--- src/rtl/tt_sweep.sv ---
// Truth-table sweeper: steps x_out through every input vector, samples y_in after a
// settle time, and compares the captured table against a golden copy latched at start.
//
// state   | meaning
// IDLE    | waiting for start, results from the last sweep held
// RUN     | driving x_out = idx, sampling y_in after SETTLE cycles per vector
// DONE    | one-cycle completion pulse, match valid
module tt_sweep #(
  parameter int N_IN   = 5,
  parameter int SETTLE = 1
) (
  input  logic                 clk,
  input  logic                 rst_n,
  input  logic                 start,
  input  logic                 abort,
  input  logic [2**N_IN-1:0]   golden,
  output logic [N_IN-1:0]      x_out,
  input  logic                 y_in,
  output logic                 busy,
  output logic                 done,
  output logic [2**N_IN-1:0]   tt,
  output logic                 match,
  output logic [N_IN:0]        mismatch_cnt,
  output logic [N_IN-1:0]      first_fail_idx,
  output logic                 first_fail_vld
);

  localparam int NV = 2**N_IN;

  localparam logic [1:0] ST_IDLE = 2'd0;
  localparam logic [1:0] ST_RUN  = 2'd1;
  localparam logic [1:0] ST_DONE = 2'd2;

  localparam logic [3:0]      SETTLE_LAST = 4'(SETTLE - 1);
  localparam logic [N_IN-1:0] IDX_LAST    = N_IN'(NV - 1);

  logic [1:0]      state;
  logic [NV-1:0]   golden_q;
  logic [N_IN-1:0] idx;
  logic [3:0]      settle_cnt;
  logic            miss;
  logic            last_idx;

  assign miss     = (y_in != golden_q[idx]);
  assign last_idx = (idx == IDX_LAST);

  assign x_out = (state == ST_RUN) ? idx : '0;
  assign busy  = (state != ST_IDLE);
  assign done  = (state == ST_DONE);

  always_ff @(posedge clk or negedge rst_n) begin
    if (!rst_n) begin
      state          <= ST_IDLE;
      golden_q       <= '0;
      idx            <= '0;
      settle_cnt     <= '0;
      tt             <= '0;
      match          <= 1'b0;
      mismatch_cnt   <= '0;
      first_fail_idx <= '0;
      first_fail_vld <= 1'b0;
    end else begin
      case (state)
        ST_IDLE: begin
          if (start) begin
            golden_q       <= golden;
            tt             <= '0;
            mismatch_cnt   <= '0;
            first_fail_vld <= 1'b0;
            match          <= 1'b0;
            idx            <= '0;
            settle_cnt     <= '0;
            state          <= ST_RUN;
          end
        end
        ST_RUN: begin
          // abort wins over a sample on the same edge, including the final one
          if (abort) begin
            state <= ST_IDLE;
          end else if (settle_cnt == SETTLE_LAST) begin
            tt[idx] <= y_in;
            if (miss) begin
              mismatch_cnt <= mismatch_cnt + (N_IN+1)'(1);
              if (!first_fail_vld) begin
                first_fail_idx <= idx;
                first_fail_vld <= 1'b1;
              end
            end
            if (last_idx) begin
              match <= (mismatch_cnt == '0) && !miss;
              state <= ST_DONE;
            end else begin
              idx        <= idx + N_IN'(1);
              settle_cnt <= '0;
            end
          end else begin
            settle_cnt <= settle_cnt + 4'd1;
          end
        end
        ST_DONE: begin
          state <= ST_IDLE;
        end
        default: begin
          state <= ST_IDLE;
        end
      endcase
    end
  end

endmodule

--- config.mk ---
export PLATFORM = asap7
export DESIGN_NAME = tt_sweep
export DESIGN_NICKNAME = d
export VERILOG_FILES = /design/src/rtl/tt_sweep.sv
export SDC_FILE = /design/constraint.sdc
export NUM_CORES = 1
export LEC_CHECK = 0
export BUFFER_PORTS_ARGS = -buffer_cell BUFx2_ASAP7_75t_R
export CAP_MARGIN = 20
export CORE_ASPECT_RATIO = 2
export CORE_MARGIN = 1.5
export CORE_UTILIZATION = 50
export CORNER = TC
export CTS_CLUSTER_DIAMETER = 5
export DETAILED_ROUTE_END_ITERATION = 8
export PLACE_DENSITY = 0.71
export SYNTH_ARGS = -nofsm -noshare
export SYNTH_HDL_FRONTEND = slang
export SYNTH_SLANG_ARGS = --single-unit
export TNS_END_PERCENT = 50
--- constraint.sdc ---
# times in ps, capacitances in fF
create_clock -name clk -period 430 [get_ports clk]
set_clock_uncertainty 15 [all_clocks]
set_input_delay 86 -clock clk [delete_from_list [all_inputs] [get_ports clk]]
set_output_delay 86 -clock clk [all_outputs]
set_load 2 [all_outputs]
==> run summary, run 1 <==
Area after DPL - 83.18 um^2
Die extent in x - 11.41 um
Sequential fraction of the synthesis area - 0.4721
Worst path required time - 464 ps
Synth Cell Area - 70.66 um^2
Most frequent cells in the layout - AO21x1, BUFx2, DFFASRHQNx1, TIEHIx1, INVx1
Total track usage - 0.08698
Fin crit share - 0.9647
# setup viols final - 0
Total number of vias - 5330
Final Hold Fails - 0
Top cells by area, synth - DFFASRHQNx1, AO21x1, OAI21x1
Root buffer cell - BUFx4
Share of cells above drive strength 1 - 0.2845
Commonest non-fill, non-tap cell in the layout - AO21x1
Design area - 85.02 um^2
Hold-fix buffers, CTS - 0
Critical path arrival - 448 ps
Post_cts resized - 0
Clk slew on worst S/H paths - 27 ps
CTS Buf Count - 9
Worst vdd ir - 0.003222 V
Pwr Density - 10200 nW/um^2
Global route overflow - 0
Area growth syn-to-layout - 20.33%
FMAX - 2411 MHz
CP max FO - 36
DP Worst Slack - 30.80 ps
Worst-case hold slack - 18.61 ps
Final Max Slew Viols - 0
DRC - 0
R2R depth - 10
Hold Path Class - primary input to async pin
WL/cell - 1.984 um
Worst reg2reg path endpoint - mismatch_cnt[3]
RePlAce Congestion - 0.5632
Post-layout util - 0.6167
Critical setup path kind - register to register
Detail Placement HPWL - 1235 um
Global-route wire length before repair - 2543 um
YS warnings - 1
Clock Sinks - 88
Max-slew headroom - 0.4077
Reg2reg start - idx[1]
Io pins - 89
Worst-Margin Slew - 189.5 ps
Area share of the largest cell type after synthesis - 0.4721
Crit path from - idx[1]
Final min period - 414.8 ps
Worst setup margin - 15.19 ps
#FFs+latches synth - 88
RSZ-0062 raised after global routing - no
Vias in the first global route - 4915
Worst-skew pair later-pin latency - 66 ps
Pin count of the biggest net entering global routing - 54
First-pass DRT Iterations - 4
Most area-hungry cell type in the Yosys netlist - DFFASRHQNx1
Max clock buf depth - 2
Core Region - 137.9 um^2
Leakage - 0.05853 uW
Iter 0 DRT Violations - 182
Mean post-synth cell area - 0.1367 um^2
Status - completed
# rows - 61
Cell variety after synth - 29
N_diodes - 0
Die Area - 225.9 um^2
Register-to-register setup slack - 15 ps
Setup crit end kind - register
Final ANT Viol Nets - 0
Initial Utilization - 0.5125
Final #Nets - 721
Die Span Y - 19.81 um
Max-cap violations - 0
Number of port buffers - 88
Via density - 6.572
Worst setup path endpoint - mismatch_cnt[3]
Setup Fix Bufs, Post-CTS - 0
WL final - 1609 um
CTS tree - done
Setup TNS - 0 ps
Startpoint types - register
Syn Inst Count - 517
H-tree Lvls - 3
## synth_stat cells
master and number:
OA211x2 16, AOI211x1 3, AND5x2 1, AO21x1 104, XNOR2x2 2, BUFx6f 3
OA22x2 3, NAND2x1 24, BUFx3 2, OR2x2 5, OR3x1 13, AND5x1 1
OA21x2 21, OAI21x1 35, OR4x1 7, AO211x2 1, AND2x2 28, NOR2x1 24
BUFx2 27, TIEHIx1 1, INVx1 72, AOI21x1 3, OR5x1 1, AND4x1 9
OAI22x1 1, DFFASRHQNx1 88, NAND3x1 1, INVx2 2, AND3x1 19
## layer usage
metal  track usage  up-vias  routed length [um]
M1               -     1978                   -
M2          0.1627     2957                 520
M3          0.2052      330                 911
M4         0.02266       65                 107
M5         0.02889        0                  69
M6               0        0                   0
M7               0        -                   0
## final cells by class
type | count | area (um^2)
flip-flops and latches | 88 | 33.36
well taps | 122 | 3.558
multi-input cells | 322 | 31.41
clock buffers | 13 | 1.575
inverters | 74 | 3.266
clock inverters | 3 | 0.2624
repair buffers | 101 | 7.742
tie cells | 88 | 3.849
fillers | 803 | 52.84
## registers in the layout, indices dropped and copies added, names as in the netlist
name	cells
golden_q	32
tt	32
mismatch_cnt	6
first_fail_idx	5
idx	5
settle_cnt	4
state	2
first_fail_vld	1
match	1
## cell families (layout without fill, tap and decap cells)
group / count (synthesis) / after routing / share of synthesized area
buffers and inverters: 106 / 191 / 0.08275
flip-flops: 88 / 88 / 0.4721
other: 1 / 88 / 0.0006191
XOR/XNOR: 2 / 2 / 0.004540
AO/OA/AOI/OAI: 187 / 187 / 0.2672
AND/OR/NAND/NOR: 133 / 133 / 0.1727
## through the flow
step / instances / total power [uW]
2_1_floorplan: 604 / 648.2
3_3_place_gp: 795 / 710.2
3_5_place_dp: 795 / 715.9
4_1_cts: 811 / 866.7
5_1_grt: 811 / 896.2
6_report: 811 / 867.2
## how the worst min path moves through the flow
stage | from | cells past startpoint | to | slack, ps
after floorplan | tt[31] | 1 | tt[31] | 40
after global placement | tt[31] | 1 | tt[31] | 42
after detailed placement | tt[31] | 1 | tt[31] | 42
after CTS | golden[13] | 2 | golden_q[13] | 19
after global routing | golden[12] | 2 | golden_q[12] | 15
final | rst_n | 1 | mismatch_cnt[2] | 19
## power breakdown
| part | switching (uW) | internal, uW |
|---|---|---|
| Clock | 83.2 | 70.6 |
| Sequential | 42.5 | 251 |
| Combinational | 239 | 181 |
## critical path: stages (launching register included)
cell and delay, ps:
DFFASRHQNx1 67, BUFx6f 34, NAND2x1 15, OA211x2 36, OA21x2 25, OR4x1 39, NOR2x1 15, XNOR2x2 60
BUFx3 36, AOI211x1 15, OR3x1 21
(Power assumes the default switching activity.)
==> run 2, diff against run 1 <==
--- a/config.mk
+++ b/config.mk
@@ -9,5 +9,5 @@
 export CAP_MARGIN = 20
 export CORE_ASPECT_RATIO = 2
-export CORE_MARGIN = 1.5
+export CORE_MARGIN = 1
 export CORE_UTILIZATION = 50
 export CORNER = TC
==> constraint.sdc (replaced) <==
# times in ps, capacitances in fF
create_clock -name clk -period 430 [get_ports clk]
set_clock_uncertainty 15 [all_clocks]
set_input_delay 0 -clock clk [delete_from_list [all_inputs] [get_ports clk]]
set_output_delay 0 -clock clk [all_outputs]
set_load 2 [all_outputs]
==> run 2 against run 1 <==
Sequential share of layout area down 3.7 points. Count of clock-buffer cells in the layout unchanged. Highest routed layer unchanged. Non-clock buffer count up 123. Critical path type unchanged. The flow now finishes with violations (hold timing).
==> run summary, run 2 (same netlist as run 1, synthesis figures left out) <==
Worst-skew pair later-pin latency - 65 ps (was 66 ps)
WL/cell - 1.760 um (was 1.984 um)
Via density - 6.143 (was 6.572)
Worst-Margin Slew - 131.1 ps (was 189.5 ps)
Status - finished, violations left (was completed)
Setup Fix Bufs, Post-CTS - 0 (unchanged)
Fin crit share - 0.9427 (was 0.9647)
CTS Buf Count - 9 (unchanged)
RePlAce Congestion - 0.5443 (was 0.5632)
DRC - 0 (unchanged)
Area growth syn-to-layout - 32.73% (was 20.33%)
# rows - 61 (unchanged)
Startpoint types - register (unchanged)
Final min period - 405.4 ps (was 414.8 ps)
Register-to-register setup slack - 25 ps (was 15 ps)
Vias in the first global route - 5708 (was 4915)
Design area - 93.78 um^2 (was 85.02 um^2)
Global route overflow - 0 (unchanged)
RSZ-0062 raised after global routing - no (unchanged)
Failing checks - hold timing
Fill cells - 767 (was 803)
Detail Placement HPWL - 1160 um (was 1235 um)
Worst-case hold slack - -1.591 ps (was 18.61 ps)
Clk slew on worst S/H paths - 27 ps (about the same)
M3 WL - 958 um (was 911 um)
Io pins - 89 (unchanged)
Most frequent cells in the layout - BUFx2, AO21x1, DFFASRHQNx1, TIEHIx1, INVx1 (was AO21x1, BUFx2, DFFASRHQNx1, TIEHIx1, INVx1)
Worst vdd ir - 0.002540 V (was 0.003222 V)
Area after DPL - 82.95 um^2 (was 83.18 um^2)
Max clock buf depth - 2 (unchanged)
First-pass DRT Iterations - 4 (unchanged)
Total track usage - 0.1061 (was 0.08698)
Die extent in x - 10.41 um (was 11.41 um)
Final #Nets - 844 (was 721)
R2R depth - 9 (was 10)
CTS tree - done (unchanged)
Total number of vias - 5731 (was 5330)
Critical setup path kind - register to register (unchanged)
Die Area - 195.7 um^2 (was 225.9 um^2)
Max-slew headroom - 0.5902 (was 0.4077)
Largest regs - golden_q x32, tt x32, mismatch_cnt x6 (unchanged)
Reg2reg start - idx[4] (was idx[1])
H-tree Lvls - 3 (unchanged)
Iter 0 DRT Violations - 118 (was 182)
Initial Utilization - 0.5125 (unchanged)
Pwr Density - 9437 nW/um^2 (was 10200 nW/um^2)
Setup crit end kind - register (unchanged)
Core Region - 137.9 um^2 (unchanged)
Final ANT Viol Nets - 0 (unchanged)
Max-cap violations - 0 (unchanged)
Routed wl M4 - 103 um (was 107 um)
N_diodes - 0 (unchanged)
Pin count of the biggest net entering global routing - 63 (was 54)
Routed M2 length - 517 um (was 520 um)
Worst reg2reg path endpoint - mismatch_cnt[1] (was mismatch_cnt[3])
# setup viols final - 0 (unchanged)
Hold-fix buffers, CTS - 125 (was 0)
Number of port buffers - 88 (unchanged)
Final Max Slew Viols - 0 (unchanged)
Share of cells above drive strength 1 - 0.3921 (was 0.2845)
Root buffer cell - BUFx4 (unchanged)
Final Hold Fails - 4 (was 0)
Critical path arrival - 439 ps (was 448 ps)
Leakage - 0.06706 uW (was 0.05853 uW)
Die Span Y - 18.81 um (was 19.81 um)
Clock Sinks - 88 (unchanged)
Setup TNS - 0 ps (unchanged)
Worst path required time - 464 ps (about the same)
Commonest non-fill, non-tap cell in the layout - BUFx2 (was AO21x1)
WL final - 1642 um (was 1609 um)
CP max FO - 14 (was 36)
Hold Path Class - primary input to async pin (unchanged)
FMAX - 2467 MHz (was 2411 MHz)
Global-route wire length before repair - 2711 um (was 2543 um)
-- run 2: worst max-delay path by stage --
stage | slack, ps | endpoint | cells after the start | startpoint
floorplan | 48 | mismatch_cnt[5] | 9 | idx[0]
global placement | 39 | mismatch_cnt[1] | 9 | idx[4]
detailed placement | 31 | mismatch_cnt[1] | 9 | idx[4]
CTS | 28 | mismatch_cnt[1] | 9 | idx[4]
global route | 14 | mismatch_cnt[2] | 9 | idx[4]
finish | 25 | mismatch_cnt[1] | 9 | idx[4]
-- run 2: critical path, cell delays in order, from the launching register on --
cell	delay, ps
DFFASRHQNx1	93
INVx2	34
AND3x1	35
OA21x2	24
OR4x1	40
NOR2x1	16
XNOR2x2	38
BUFx3	37
AND4x1	35
OR3x1	17
-- run 2: through the flow --
stage | setup slack (ps) | hold slack, ps | utilization | power, uW | instances
after floorplan | 48.34 | -36.16 | - | 648.2 | 604
after detailed placement | 31.11 | 9.730 | 0.6017 | 713.1 | 793
final | 24.64 | -1.591 | 0.6803 | 885.0 | 933
after global routing | 14.01 | 1.834 | 0.6803 | 917.0 | 933
after CTS | 27.97 | 2.309 | 0.6803 | 882.3 | 933
after global placement | 38.53 | 9.499 | 0.6017 | 707.5 | 793
-- run 2: cell type report --
cell class,count,area [um^2],share of cell area
clock buffer,13,1.473,0.01570
clock inverter,2,0.1458,0.001555
inverter,74,3.266,0.03483
multi-input combinational,322,31.41,0.3349
sequential,88,33.36,0.3557
tap,122,3.558,0.03794
tie,88,3.849,0.04104
timing repair buffer,224,16.72,0.1783
-- run 2: power breakdown --
group | internal (uW) | switching, uW | total [uW]
sequential | 251 | 42.0 | 293
combinational | 203 | 245 | 449
clock | 63.6 | 79.8 | 143
total | 518 | 367 | 885
-- run 2: metal layers --
layer / GRT usage / vias up / share of wire
M1: - / 2223 / -
M2: 0.2007 / 3155 / 0.31
M3: 0.2536 / 290 / 0.58
M4: 0.02129 / 63 / 0.063
M5: 0.03417 / 0 / 0.038
M6: 0 / 0 / 0
M7: 0 / - / 0
